`config.mk`:
```
export PLATFORM = ihp-sg13g2
export DESIGN_NAME = rv_pc_gen_flat
export DESIGN_NICKNAME = d
export VERILOG_FILES = /design/src/rtl/rv_pc_gen_pkg.sv /design/src/rtl/rv_pc_gen_if.sv /design/src/rtl/rv_pc_gen_ras.sv /design/src/rtl/rv_pc_gen.sv /design/src/flat_wrapper.sv
export SDC_FILE = /design/constraint.sdc
export NUM_CORES = 1
export LEC_CHECK = 0
export BUFFER_PORTS_ARGS = -buffer_cell sg13g2_buf_2
export CORE_MARGIN = 17
export CORE_UTILIZATION = 50
export DETAILED_ROUTE_END_ITERATION = 12
export GPL_TIMING_DRIVEN = 0
export PLACE_DENSITY_LB_ADDON = 0.05
export SLEW_MARGIN = 20
export SYNTH_ARGS = -nofsm -noshare
export SYNTH_HDL_FRONTEND = slang
export SYNTH_HIERARCHICAL = 1
export SYNTH_SLANG_ARGS = --single-unit
```
`constraint.sdc`:
```
create_clock -name clk -period 5.3 [get_ports clk]
set_input_delay 0.795 -clock clk [delete_from_list [all_inputs] [get_ports clk]]
set_output_delay 0.795 -clock clk [all_outputs]
set_load 0.01 [all_outputs]
```
`src/rtl/rv_pc_gen_pkg.sv`:
```
// Shared front-end definitions: default width, legal instruction alignments
// and the next-PC source encoding used by the PC generator.
package rv_core_pkg;

  localparam int XLEN_DEFAULT      = 32;
  localparam int IALIGN_COMPRESSED = 2;
  localparam int IALIGN_BASE       = 4;

  typedef enum logic [2:0] {
    NPC_TRAP,
    NPC_BRANCH,
    NPC_RAS,
    NPC_SEQ,
    NPC_HOLD
  } npc_src_e;

endpackage

```
`src/rtl/rv_pc_gen_if.sv`:
```
// Fetch request channel between the PC generator (master) and the
// instruction-fetch port (slave).
interface rv_pc_gen_if #(
  parameter int XLEN = 32
);
  logic            fetch_valid;
  logic            fetch_ready;
  logic [XLEN-1:0] fetch_pc;

  modport master (output fetch_valid, output fetch_pc, input fetch_ready);
  modport slave  (input fetch_valid, input fetch_pc, output fetch_ready);
endinterface

```
`src/rtl/rv_pc_gen_ras.sv`:
```
// Return-address stack: circular buffer with write pointer and saturating
// count. When full, a push overwrites the oldest entry.
module rv_ras #(
  parameter int XLEN      = 32,
  parameter int RAS_DEPTH = 4
) (
  input  logic            clk,
  input  logic            reset,
  input  logic            push,
  input  logic [XLEN-1:0] push_addr,
  input  logic            pop,
  input  logic            clear,
  output logic [XLEN-1:0] top,
  output logic            empty,
  output logic            full
);

  localparam int PW = $clog2(RAS_DEPTH);
  localparam int CW = $clog2(RAS_DEPTH + 1);

  logic [XLEN-1:0] r_mem [RAS_DEPTH];
  logic [PW-1:0]   r_ptr;
  logic [CW-1:0]   r_count;
  logic [PW-1:0]   w_top_idx;
  logic            w_pop;

  assign w_top_idx = r_ptr - PW'(1);
  assign top       = r_mem[w_top_idx];
  assign empty     = (r_count == '0);
  assign full      = (r_count == CW'(RAS_DEPTH));
  assign w_pop     = pop & ~empty;

  always_ff @(posedge clk or posedge reset) begin
    if (reset) begin
      r_ptr   <= '0;
      r_count <= '0;
    end else if (clear) begin
      r_ptr   <= '0;
      r_count <= '0;
    end else if (push && !w_pop) begin
      r_ptr   <= r_ptr + PW'(1);
      r_count <= full ? r_count : r_count + CW'(1);
    end else if (w_pop && !push) begin
      r_ptr   <= w_top_idx;
      r_count <= r_count - CW'(1);
    end
  end

  // Push with a simultaneous pop rewrites the current top in place.
  always_ff @(posedge clk) begin
    if (push && !clear) begin
      r_mem[w_pop ? w_top_idx : r_ptr] <= push_addr;
    end
  end

endmodule

```
`src/rtl/rv_pc_gen.sv`:
```
// Program-counter generator: PC register, prioritised next-PC mux
// (trap > branch > RAS > sequential > hold), branch alignment check and RAS.
module rv_pc_gen
  import rv_core_pkg::*;
#(
  parameter int              XLEN         = XLEN_DEFAULT,
  parameter logic [XLEN-1:0] RESET_VECTOR = '0,
  parameter int              IALIGN       = IALIGN_BASE,
  parameter int              RAS_DEPTH    = 4
) (
  input  logic              clk,
  input  logic              reset,
  rv_pc_gen_if.master       fetch,
  input  logic              stall,
  input  logic              inc_sel,
  output logic [XLEN-1:0]   pc_plus_inc,
  input  logic              branch_taken,
  input  logic [XLEN-1:0]   branch_target,
  input  logic              trap_valid,
  input  logic [XLEN-1:0]   trap_vector,
  input  logic              ras_push,
  input  logic [XLEN-1:0]   ras_push_addr,
  input  logic              ras_pop,
  output logic              ras_empty,
  output logic              ras_full,
  output logic              misalign_err,
  output logic [XLEN-1:0]   misalign_addr
);

  localparam logic [XLEN-1:0] ALIGN_MASK = XLEN'(IALIGN - 1);

  logic [XLEN-1:0] r_pc;
  logic            r_valid;
  logic            r_merr;
  logic [XLEN-1:0] r_maddr;

  logic [XLEN-1:0] w_inc;
  logic [XLEN-1:0] w_npc;
  logic [XLEN-1:0] w_ras_top;
  logic            w_fire;
  logic            w_br_mis;
  logic            w_misalign;
  npc_src_e        w_src;

  assign w_fire      = r_valid & fetch.fetch_ready & ~stall;
  assign w_br_mis    = |(branch_target & ALIGN_MASK);
  assign w_inc       = (IALIGN == IALIGN_COMPRESSED && inc_sel) ? XLEN'(2) : XLEN'(4);
  assign pc_plus_inc = r_pc + w_inc;

  always_comb begin
    w_src      = NPC_HOLD;
    w_misalign = 1'b0;
    if (trap_valid) begin
      w_src = NPC_TRAP;
    end else if (branch_taken) begin
      if (w_br_mis) w_misalign = 1'b1;
      else          w_src      = NPC_BRANCH;
    end else if (w_fire && ras_pop && !ras_empty) begin
      w_src = NPC_RAS;
    end else if (w_fire) begin
      w_src = NPC_SEQ;
    end
  end

  always_comb begin
    w_npc = r_pc;
    case (w_src)
      NPC_TRAP:   w_npc = trap_vector & ~ALIGN_MASK;
      NPC_BRANCH: w_npc = branch_target;
      NPC_RAS:    w_npc = w_ras_top;
      NPC_SEQ:    w_npc = pc_plus_inc;
      default:    w_npc = r_pc;
    endcase
  end

  always_ff @(posedge clk or posedge reset) begin
    if (reset) begin
      r_pc    <= RESET_VECTOR;
      r_valid <= 1'b0;
      r_merr  <= 1'b0;
      r_maddr <= '0;
    end else begin
      r_pc    <= w_npc;
      r_valid <= 1'b1;
      r_merr  <= w_misalign;
      if (w_misalign) r_maddr <= branch_target;
    end
  end

  // Only a pop that actually selects the next PC consumes an entry.
  rv_ras #(
    .XLEN      (XLEN),
    .RAS_DEPTH (RAS_DEPTH)
  ) u_ras (
    .clk       (clk),
    .reset     (reset),
    .push      (ras_push),
    .push_addr (ras_push_addr),
    .pop       (w_src == NPC_RAS),
    .clear     (trap_valid),
    .top       (w_ras_top),
    .empty     (ras_empty),
    .full      (ras_full)
  );

  assign fetch.fetch_valid = r_valid;
  assign fetch.fetch_pc    = r_pc;
  assign misalign_err      = r_merr;
  assign misalign_addr     = r_maddr;

endmodule
```
`src/flat_wrapper.sv`:
```
// flat-port wrapper written by rule: the top's interface ports become plain ports
module rv_pc_gen_flat import rv_core_pkg::*;
#(
  parameter int              XLEN         = XLEN_DEFAULT,
  parameter logic [XLEN-1:0] RESET_VECTOR = '0,
  parameter int              IALIGN       = IALIGN_BASE,
  parameter int              RAS_DEPTH    = 4
)
  (clk, reset, stall, inc_sel, pc_plus_inc, branch_taken, branch_target, trap_valid, trap_vector, ras_push, ras_push_addr, ras_pop, ras_empty, ras_full, misalign_err, misalign_addr, fetch_fetch_valid, fetch_fetch_pc, fetch_fetch_ready);
  rv_pc_gen_if #(.XLEN(XLEN)) fetch_i ();
  input  logic clk;
  input  logic reset;
  input  logic stall;
  input  logic inc_sel;
  output logic [XLEN-1:0] pc_plus_inc;
  input  logic branch_taken;
  input  logic [XLEN-1:0] branch_target;
  input  logic trap_valid;
  input  logic [XLEN-1:0] trap_vector;
  input  logic ras_push;
  input  logic [XLEN-1:0] ras_push_addr;
  input  logic ras_pop;
  output logic ras_empty;
  output logic ras_full;
  output logic misalign_err;
  output logic [XLEN-1:0] misalign_addr;
  output wire logic [$bits(fetch_i.fetch_valid)-1:0] fetch_fetch_valid;
  output wire logic [$bits(fetch_i.fetch_pc)-1:0] fetch_fetch_pc;
  input wire logic [$bits(fetch_i.fetch_ready)-1:0] fetch_fetch_ready;
  assign fetch_fetch_valid = fetch_i.fetch_valid;
  assign fetch_fetch_pc = fetch_i.fetch_pc;
  assign fetch_i.fetch_ready = fetch_fetch_ready;
  rv_pc_gen #(.XLEN(XLEN), .RESET_VECTOR(RESET_VECTOR), .IALIGN(IALIGN), .RAS_DEPTH(RAS_DEPTH)) u_core (.clk(clk), .reset(reset), .fetch(fetch_i), .stall(stall), .inc_sel(inc_sel), .pc_plus_inc(pc_plus_inc), .branch_taken(branch_taken), .branch_target(branch_target), .trap_valid(trap_valid), .trap_vector(trap_vector), .ras_push(ras_push), .ras_push_addr(ras_push_addr), .ras_pop(ras_pop), .ras_empty(ras_empty), .ras_full(ras_full), .misalign_err(misalign_err), .misalign_addr(misalign_addr));
endmodule
```
==> results of run 1 <==
==> metrics by stage <==
step	total power [mW]	util, %	cell area [sq um]
5_1_grt	5.000	62.66	26400
3_3_place_gp	3.407	57.33	24150
6_report	4.834	62.66	26400
4_1_cts	4.832	62.66	26400
3_5_place_dp	3.461	59.00	24860
2_1_floorplan	3.130	-	22340
==> placed cells by master, fill, tap and decap left out, types with 2 or more instances in the layout <==
cell type and instances:
nor2b_1 41, nor2_1 69, o21ai_1 136, buf_8 41, xor2_1 15, buf_1 180
dfrbpq_1 199, nand3b_1 5, nor3_1 14, and2_1 13, xnor2_1 18, buf_16 24
and3_1 46, mux4_1 32, a21o_1 27, nand2b_1 69, inv_1 25, a21oi_2 2
nor4_2 3, mux2_1 98, a22oi_1 47, buf_2 226, a221oi_1 52, tiehi 129
nand4_1 19, or3_1 5, or2_1 2, nand3_1 33, and4_1 2, or4_1 2
nand2_1 49, nor4_1 7, a21oi_1 24
==> sequential cells by signal, summed over array words and instances (netlist names) <==
signal                    flops
u_core/misalign_err           1
u_core/u_ras/r_mem          128
u_core/u_ras/r_ptr            2
u_core/misalign_addr         32
u_core/u_ras/r_count          3
u_core/fetch.fetch_valid      1
u_core/fetch.fetch_pc        32
==> power by group through the flow <==
stage                     clock network, mW  registers (mW)  logic [mW]
after floorplan                           0            2.60       0.529
after CTS                              1.38            2.63       0.820
after global placement                    0            2.63       0.774
final                                  1.38            2.63       0.825
after global routing                   1.45            2.66       0.892
after detailed placement                  0            2.64       0.816
==> cells by family after synthesis <==
group                  after synthesis  synth area share (%)
other                                2               0.06779
XOR/XNOR                            33                 2.237
buffers and inverters              144                 6.999
multiplexers                       130                 14.00
AND/OR/NAND/NOR                    383                 16.75
flip-flops                         199                 45.53
AO/OA/AOI/OAI                      288                 14.42
==> layout make-up <==
type                            count  area [sq um]  area share (%)
Multi-Input combinational cell    834         10150           38.46
Sequential cell                   199          9749           36.93
Timing Repair Buffer              297          2518           9.540
Clock buffer                       49          1504           5.698
Buffer                            125          1390           5.265
Tie cell                          129         936.2           3.547
Inverter                           19         108.9          0.4124
Clock inverter                      7         38.10          0.1443
==> worst register-to-register path, stage delays in order (launching register included) <==
cell and delay [ns]:
dfrbpq_1 0.21, buf_16 0.09, buf_1 0.15, or3_2 0.17, inv_4 0.07, nand2b_1 0.23, nor3_1 0.16, buf_2 0.13
buf_1 0.21, buf_1 0.24, buf_2 0.14, buf_1 0.15, inv_1 0.08, nor2_2 0.08, buf_8 0.09, xnor2_1 0.13
nand3_1 0.14, buf_8 0.13, buf_16 0.08, buf_1 0.26, mux2_1 0.21
==> routing by layer <==
layer | part of all wire, % | wire [um] | GRT usage [%]
Metal2 | 48 | 28510 | 32.90
Metal3 | 45 | 26680 | 21.10
Metal4 | 7.0 | 4177 | 0.7748
Metal5 | 0 | 0 | 0
==> worst paths after layout <==
kind                                                             end  slack, ns  cells past startpoint
worst max register to register   u_core/u_ras/r_mem[0][29]$_DFFE_PP_       2.01                     20
worst min register to register  u_core/misalign_addr[15]$_DFFE_PP0P_       0.31                      1
worst max-delay path             u_core/u_ras/r_mem[0][29]$_DFFE_PP_       2.01                     20
worst min-delay path            u_core/misalign_addr[15]$_DFFE_PP0P_       0.31                      1
max in group asynchronous       u_core/misalign_addr[29]$_DFFE_PP0P_       3.73                      5
min in group asynchronous          u_core/u_ras/r_ptr[1]$_DFFE_PP0P_       0.77                      2
==> flow_summary.toml, run 1 <==
[critical_path]
worstSetupPathType = "reg2reg"
cpPeakStageDelay_ns = 0.26
worstPathCellList = "buf_16 > buf_1 > or3_2 > inv_4 > nand2b_1 > nor3_1 > buf_2 > buf_1 > buf_1 > buf_2 > buf_1 > inv_1 > nor2_2 > buf_8 > xnor2_1 > nand3_1 > buf_8 > buf_16 > buf_1 > mux2_1"
critPathSlowestCell = "buf_1"
crit_start = "u_core/u_ras/r_count[1]$_DFFE_PP0P_"
worstSetupEndpointType = "flip-flop"
cp-start-kind = "flip-flop"
cpLargestDelayFamily = "buffers and inverters"
critPathBufInv = 13
arrival_ns = 3.54
critPathRequiredTime_ns = 5.55
critPathMaxFanout = 8
rr_startpoint = "u_core/u_ras/r_count[1]$_DFFE_PP0P_"
cp_common_cell = "buf_1"

[yosys]
syn_inst = 1179
synth_area_per_cell_sq_um = 18.16
yosys_warnings = 5
netlist_area_sq_um = 21420
yosys_register_bits = 199
yosysMostFrequentCell = "dfrbpq_1"
synth_area_leader_cell = "dfrbpq_1"
synth_top_area_share_pct = 45.53
synth_cell_types = 38
synth.yosys.seq_area_share_pct = 45.53
synth.area.top_cells = "dfrbpq_1, mux2_1, o21ai_1"
synth-main-ff-cell = "dfrbpq_1"
yosys-top-cells-count = "dfrbpq_1, o21ai_1, mux2_1"

[floorplan]
dieArea_sq_um = 58060
num_rows = 54
die_y_um = 241.0
well_tap_count = 0
die_w_um = 241.0
start_util_pct = 50.83
core_sq_um = 42130
ioPinCount = 205

[sta]
tns_ns = 0
tightest_slew_ns = 0.4569
slew-limit-headroom_pct = 81.78
skew_ns = 0.005295
hold_viol = 0
finalCritPeriodShare_pct = 62.05
rsz0062_at_grt = "no"
hold_ws_ns = 0.3149
period_needed_ns = 3.289
drv_slew = 0
setup_slack_ns = 2.011
finalSetupViolCount = 0
fmax_mhz = 304.1
drv_fanout = 1

[drt]
vias = 11060
drtAntennaViolNets = 0
drc = 0
wire_per_inst_um = 35.78
vias_per_cell = 6.667
first_iter_violations = 921
drt-pass1-iter-count = 4
wirelength_mm = 59.36

[clock_tree]
cts_resized = 0
insertion_delay_ns = 0.38
cts_buffer_depth = 3
cts_sinks = 199
cts-root-buf = "buf_8"
cts_buffers = 49
holdBufCountCts = 0
clkTransAtPathRegs_ns = 0.03
cts_tree = "done"
postCtsSetupBuffers = 0
cts_htree_levels = 5

[power]
p_switching_mw = 1.037
ir_drop_uv = 3018
p_comb_share_pct = 17.1
p_sw_share_pct = 21.46
p_seq_share_pct = 54.4
p_int_mw = 3.796
clkPwrFrac_pct = 28.6
powerDensity_nw_per_um2 = 183.1
p_leak_nw = 1156

[global_routing]
antenna_found_initial = 0
grt_pass1_vias = 10920
overflow = 0
grt_max_degree = 17
grt_pass1_wl_mm = 86.52
track_usage_pct = 13.37

[worst_hold_path]
hp-start = "u_core/misalign_addr[15]$_DFFE_PP0P_"
hp-class = "reg2reg"

[place]
hpwl_mm = 46.90
portBuffers = 200
dp.cells = 1603
pre_cts_ws_ns = 1.782
place_congestion = 0.4782

[job]
maxCapViolCount = 0

[cells_and_area]
fin_cells = 1659
fill_cells = 2157
diodes = 0
layout-area-overhead-vs-synth_pct = 23.27
drive_above_1_share_pct = 18.14
fin_nets = 1759

[status]
outcome = "finished with violations"
violations = "max-fanout violations"
Note: power is estimated with default switching activity, not from simulation.
==> run 2, diff against run 1 <==
--- a/config.mk
+++ b/config.mk
@@ -5,6 +5,7 @@
 export SDC_FILE = /design/constraint.sdc
 export NUM_CORES = 1
 export LEC_CHECK = 0
+export ABC_AREA = 1
 export BUFFER_PORTS_ARGS = -buffer_cell sg13g2_buf_2
 export CORE_MARGIN = 17
 export CORE_UTILIZATION = 50
==> constraint.sdc (replaced) <==
create_clock -name clk -period 3.2 [get_ports clk]
set_input_delay 0.48 -clock clk [delete_from_list [all_inputs] [get_ports clk]]
set_output_delay 0.48 -clock clk [all_outputs]
set_load 0.01 [all_outputs]
==> flow_summary.toml, run 2 <==
[power]
p_leak_nw = 945.3
p_int_mw = 6.062
p_comb_share_pct = 14.7
p_switching_mw = 1.629
finalPower_mw = 7.692
powerDensity_nw_per_um2 = 324.7
p_sw_share_pct = 21.18
p_seq_share_pct = 55.8
ir_drop_uv = 5916
clkPwrFrac_pct = 29.5

[sta]
slew-limit-headroom_pct = 72.91
finalSetupViolCount = 0
finalCritPeriodShare_pct = 97.81
skew_ns = 0.005660
tns_ns = 0
period_needed_ns = 3.130
drv_fanout = 1
hold_viol = 0
hold_ws_ns = 0.2858
drv_slew = 0
tightest_slew_ns = 0.6793
fmax_mhz = 319.5

[yosys]
synth.area.top_cells = "dfrbpq_1, nand2_2, nand2_1"
synth.yosys.seq_area_share_pct = 52.26
synth_area_per_cell_sq_um = 16.91
synth_top_area_share_pct = 52.26
syn_inst = 1103
synth-main-ff-cell = "dfrbpq_1"
synth_area_leader_cell = "dfrbpq_1"
yosysMostFrequentCell = "dfrbpq_1"
netlist_area_sq_um = 18660
yosys_register_bits = 199
yosys-top-cells-count = "dfrbpq_1, nand2_1, nand2_2"
yosys_warnings = 5
synth_cell_types = 31

[critical_path]
critPathSlowestCell = "dfrbpq_2"
cpPeakStageDelay_ns = 0.20
critPathBufInv = 5
worstSetupEndpointType = "output pin"
rr_startpoint = "u_core/u_ras/r_count[0]$_DFFE_PP0P_"
cp_common_cell = "nor3_2"
worstSetupPathType = "reg2out"
critPathRequiredTime_ns = 2.72
crit_start = "u_core/fetch.fetch_pc[3]$_DFFE_PP0P_"
critPathMaxFanout = 4
cp-start-kind = "flip-flop"
worstPathCellList = "nand2_2 > nor3_2 > nand4_1 > buf_2 > nor3_2 > nand4_1 > buf_2 > nor3_2 > nand4_1 > buf_2 > nor3_2 > nand4_1 > buf_4 > nor3_2 > nand3_1 > and2_1 > buf_2"
arrival_ns = 2.65
cpLargestDelayFamily = "simple AND/OR/NAND/NOR gates"

[clock_tree]
cts_sinks = 199
cts_buffer_depth = 3
cts_buffers = 49
insertion_delay_ns = 0.38
cts-root-buf = "buf_8"
clkTransAtPathRegs_ns = 0.03
cts_tree = "done"
cts_htree_levels = 5

[global_routing]
grt.busiest_layer = "Metal2"
metal4_usage_pct = 0.4060
grt_max_degree = 17
grt_pass1_wl_mm = 71.83
grt_pass1_vias = 9695
overflow = 0
track_usage_pct = 12.43
metal2_usage_pct = 28.21
grtUsagemetal3_pct = 21.73
antenna_found_initial = 0

[drt]
wire_per_inst_um = 30.98
wirelength_mm = 49.19
drt-pass1-iter-count = 5
first_iter_violations = 555
vias_per_cell = 5.900
vias = 9369
drc = 0
drtAntennaViolNets = 0

[floorplan]
dieArea_sq_um = 51600
die_w_um = 227.2
well_tap_count = 0
ioPinCount = 205
die_y_um = 227.2
core_sq_um = 36380
start_util_pct = 51.28
num_rows = 50

[job]
maxCapViolCount = 0

[place]
dpl_cell_area_sq_um = 22000
place_congestion = 0.4697
hpwl_mm = 39.55
portBuffers = 201

[cells_and_area]
mostFrequentLayoutCells = "buf_2, dfrbpq_1, nand2_1, buf_1, tiehi"
diodes = 0
fin_nets = 1688
design_area_sq_um = 23690
largest_register_ffs = 128
regMostFlops = "u_core/u_ras/r_mem"
drive_above_1_share_pct = 26.95
layout_commonest_cell = "buf_2"
layout-area-overhead-vs-synth_pct = 27.00

[worst_hold_path]
hp-start = "u_core/u_ras/r_mem[0][23]$_DFFE_PP_"
hp-class = "reg2reg"

[status]
outcome = "finished with violations"
violations = "max-fanout violations"
-- run 2: per-layer routing --
| layer | routed length [um] | up-vias | part of all wire (%) |
|---|---|---|---|
| Metal1 | - | 4733 | - |
| Metal2 | 23230 | 4356 | 47 |
| Metal3 | 24000 | 278 | 49 |
| Metal4 | 1929 | 2 | 3.9 |
| Metal5 | 25 | - | 0.051 |
-- run 2: logic make-up after synthesis --
logic type	count (synthesis)	share of synthesized area, %
AND/OR/NAND/NOR	427	20.61
AO/OA/AOI/OAI	261	15.02
flip-flops	199	52.26
buffers and inverters	164	7.519
multiplexers	32	3.113
XOR/XNOR	18	1.401
other	2	0.07782
-- run 2: area by class of cell --
type                       count  area [sq um]
fill                        1868         12690
sequential                   199          9752
multi-input combinational    738          7490
timing repair buffer         302          2569
clock buffer                  49          1504
tie                          129         936.2
buffer                        75         914.5
inverter                      89         488.1
clock inverter                 7         38.10
-- run 2: worst paths after layout --
path	slack, ns	end	depth (start not counted)
max in group asynchronous	2.11	u_core/misalign_addr[12]$_DFFE_PP0P_	5
min	0.29	u_core/u_ras/r_mem[0][23]$_DFFE_PP_	2
max	0.07	pc_plus_inc[31]	17
min in group asynchronous	0.42	u_core/u_ras/r_count[0]$_DFFE_PP0P_	2
max reg2reg	0.72	u_core/u_ras/r_mem[3][8]$_DFFE_PP_	16
min reg2reg	0.29	u_core/u_ras/r_mem[0][23]$_DFFE_PP_	2
-- run 2: power groups by stage --
stage	Clock, mW	Sequential, mW	Combinational, mW
after floorplan	0	4.28	0.658
after global placement	0	4.30	1.06
after detailed placement	0	4.31	1.11
after CTS	2.28	4.29	1.12
after global routing	2.38	4.33	1.24
final	2.27	4.29	1.13
-- run 2: through the flow --
step | util [%] | std cells | setup slack (ns)
6_report | 65.13 | 1588 | 0.07014
5_1_grt | 65.13 | 1588 | -0.04070
4_1_cts | 64.87 | 1576 | 0.01026
3_5_place_dp | 60.46 | 1513 | -0.1012
3_3_place_gp | 58.83 | 1431 | -0.05813
2_1_floorplan | - | 1230 | 0.5492
-- run 2: repair_timing --
action | in CTS | in global routing
gates resized for setup | 0 | 2
pin swaps | 4 | 7
setup endpoints to repair | 9 | 6
hold buffers | 0 | 0
setup buffers | 7 | 12
-- run 2: worst register-to-register path: stages (launching register included) --
cell and delay (ns):
dfrbpq_1 0.21, nor2_2 0.07, nand2_2 0.04, inv_1 0.06
nand3b_1 0.13, nor2_1 0.24, buf_1 0.18, nand2_2 0.14
o21ai_1 0.19, inv_2 0.14, nand2_1 0.10, buf_8 0.09
buf_1 0.23, buf_8 0.15, buf_1 0.21, nand2_1 0.10
o21ai_1 0.06
==> run 3, diff against run 2 <==
--- a/config.mk
+++ b/config.mk
@@ -7,6 +7,7 @@
 export LEC_CHECK = 0
 export ABC_AREA = 1
 export BUFFER_PORTS_ARGS = -buffer_cell sg13g2_buf_2
+export CORE_ASPECT_RATIO = 1.4
 export CORE_MARGIN = 17
 export CORE_UTILIZATION = 50
 export DETAILED_ROUTE_END_ITERATION = 12
==> flow_summary.toml, run 3 (synthesized netlist as in run 2, its figures left out) <==
[sta]
finalCritPeriodShare_pct = 98.16
period_needed_ns = 3.141
fmax_mhz = 318.4
slew-limit-headroom_pct = 72.31
tns_ns = 0
tightest_slew_ns = 0.6942
drv_slew = 0
hold_viol = 0
drv_fanout = 1
rsz0062_at_grt = "yes"
skew_ns = 0.007561
hold_ws_ns = 0.2839
finalSetupViolCount = 0
setup_slack_ns = 0.05898

[clock_tree]
cts_htree_levels = 5
cts_buffers = 49
insertion_delay_ns = 0.38
cts_tree = "done"
cts_buffer_depth = 3
cts-root-buf = "buf_8"
holdBufCountCts = 0
cts_sinks = 199
clkTransAtPathRegs_ns = 0.03

[critical_path]
worstSetupPathType = "reg2out"
crit_start = "u_core/fetch.fetch_pc[2]$_DFFE_PP0P_"
rr_startpoint = "u_core/u_ras/r_count[1]$_DFFE_PP0P_"
arrival_ns = 2.66
cp-start-kind = "flip-flop"
worstSetupEndpointType = "output pin"
reg2reg_slack_ns = 0.69
critPathRequiredTime_ns = 2.72
critPathMaxFanout = 4

[global_routing]
track_usage_pct = 12.28
antenna_found_initial = 0
grt_max_degree = 17
overflow = 0
grt_pass1_wl_mm = 70.61
grt_pass1_vias = 9503

[floorplan]
well_tap_count = 0
dieArea_sq_um = 51790
die_y_um = 262.6
num_rows = 59
start_util_pct = 51.41
die_w_um = 197.3
core_sq_um = 36290
ioPinCount = 205

[cells_and_area]
layout-area-overhead-vs-synth_pct = 27.51
layout_commonest_cell = "buf_2"
regMostFlops = "u_core/u_ras/r_mem"
final_util_pct = 65.55
fin_nets = 1700
fill_cells = 1846
fin_cells = 1600
design_area_sq_um = 23790
mostFrequentLayoutCells = "buf_2, dfrbpq_1, buf_1, nand2_1, tiehi"
largest_register_ffs = 128
diodes = 0
drive_above_1_share_pct = 26.94

[power]
powerDensity_nw_per_um2 = 321.7
p_leak_nw = 938.1
finalPower_mw = 7.653
ir_drop_uv = 9050

[worst_hold_path]
hp-start = "u_core/u_ras/r_mem[2][23]$_DFFE_PP_"
hp-class = "reg2reg"

[drt]
first_iter_violations = 586
drc = 0
drt-pass1-iter-count = 5
vias = 9452
drtAntennaViolNets = 0
vias_per_cell = 5.908
wirelength_mm = 48.62
wire_per_inst_um = 30.38

[status]
outcome = "finished with violations"
violations = "max-fanout violations"

[place]
pre_cts_ws_ns = -0.2264
place_congestion = 0.4925
dp.cells = 1513
dpl_cell_area_sq_um = 22000
hpwl_mm = 39.16
portBuffers = 201

[job]
maxCapViolCount = 0
==> run 3: changes by cell type in the layout (fill, tap and decap cells not counted) <==
cell / delta
buf_1: +12
nor2_2: +2
dfrbpq_2: +1
dfrbpq_1: -1
nor2_1: -2
==> run 3: final cells by class <==
type / count / area [sq um] / share of cell area (%)
timing repair buffer: 314 / 2656 / 11.17
tie: 129 / 936.2 / 3.936
buffer: 75 / 914.5 / 3.844
sequential: 199 / 9754 / 41.00
clock inverter: 7 / 38.10 / 0.1602
clock buffer: 49 / 1504 / 6.323
inverter: 89 / 488.1 / 2.052
multi-input combinational: 738 / 7497 / 31.52
==> run 3: layer usage <==
layer   track usage (%)  vias to the layer above  wire (um)
Metal5                0                        -         53
Metal2            29.71                     4368      23310
Metal4           0.6281                        6       2747
Metal3            19.86                      316      22500
Metal1                -                     4762          -
==> run 3: power by group <==
group	switching [mW]	internal, mW
combinational	0.610	0.501
sequential	0.216	4.07
clock	0.762	1.49
total	1.59	6.06
==> run 3: timing repair <==
item                                    CTS  global route
setup buffers                            14            17
resized for setup                         0             6
cloned                                    0             0
endpoints found under the setup margin   10            12
pin swaps                                 5            12
==> run 3: final timing paths <==
check	end	cells past startpoint
min in group asynchronous	u_core/u_ras/r_count[2]$_DFFE_PP0P_	2
min	u_core/u_ras/r_mem[2][23]$_DFFE_PP_	2
min reg2reg	u_core/u_ras/r_mem[2][23]$_DFFE_PP_	2
max in group asynchronous	u_core/misalign_addr[26]$_DFFE_PP0P_	5
max	pc_plus_inc[31]	18
max reg2reg	u_core/u_ras/r_mem[2][26]$_DFFE_PP_	17
==> run 3: critical path, cell delays in order, from the launching register on <==
cell and delay, ns:
dfrbpq_2 0.20, nand2_2 0.08, nor3_2 0.16, nand4_1 0.11, buf_2 0.11, nor3_2 0.13
nand4_1 0.11, buf_2 0.12, nor3_2 0.14, nand4_1 0.18, buf_2 0.13, nor3_2 0.11
nand4_1 0.14, buf_4 0.12, nor3_2 0.13, nand2_2 0.09, nand2_2 0.04, and2_1 0.09
buf_2 0.09
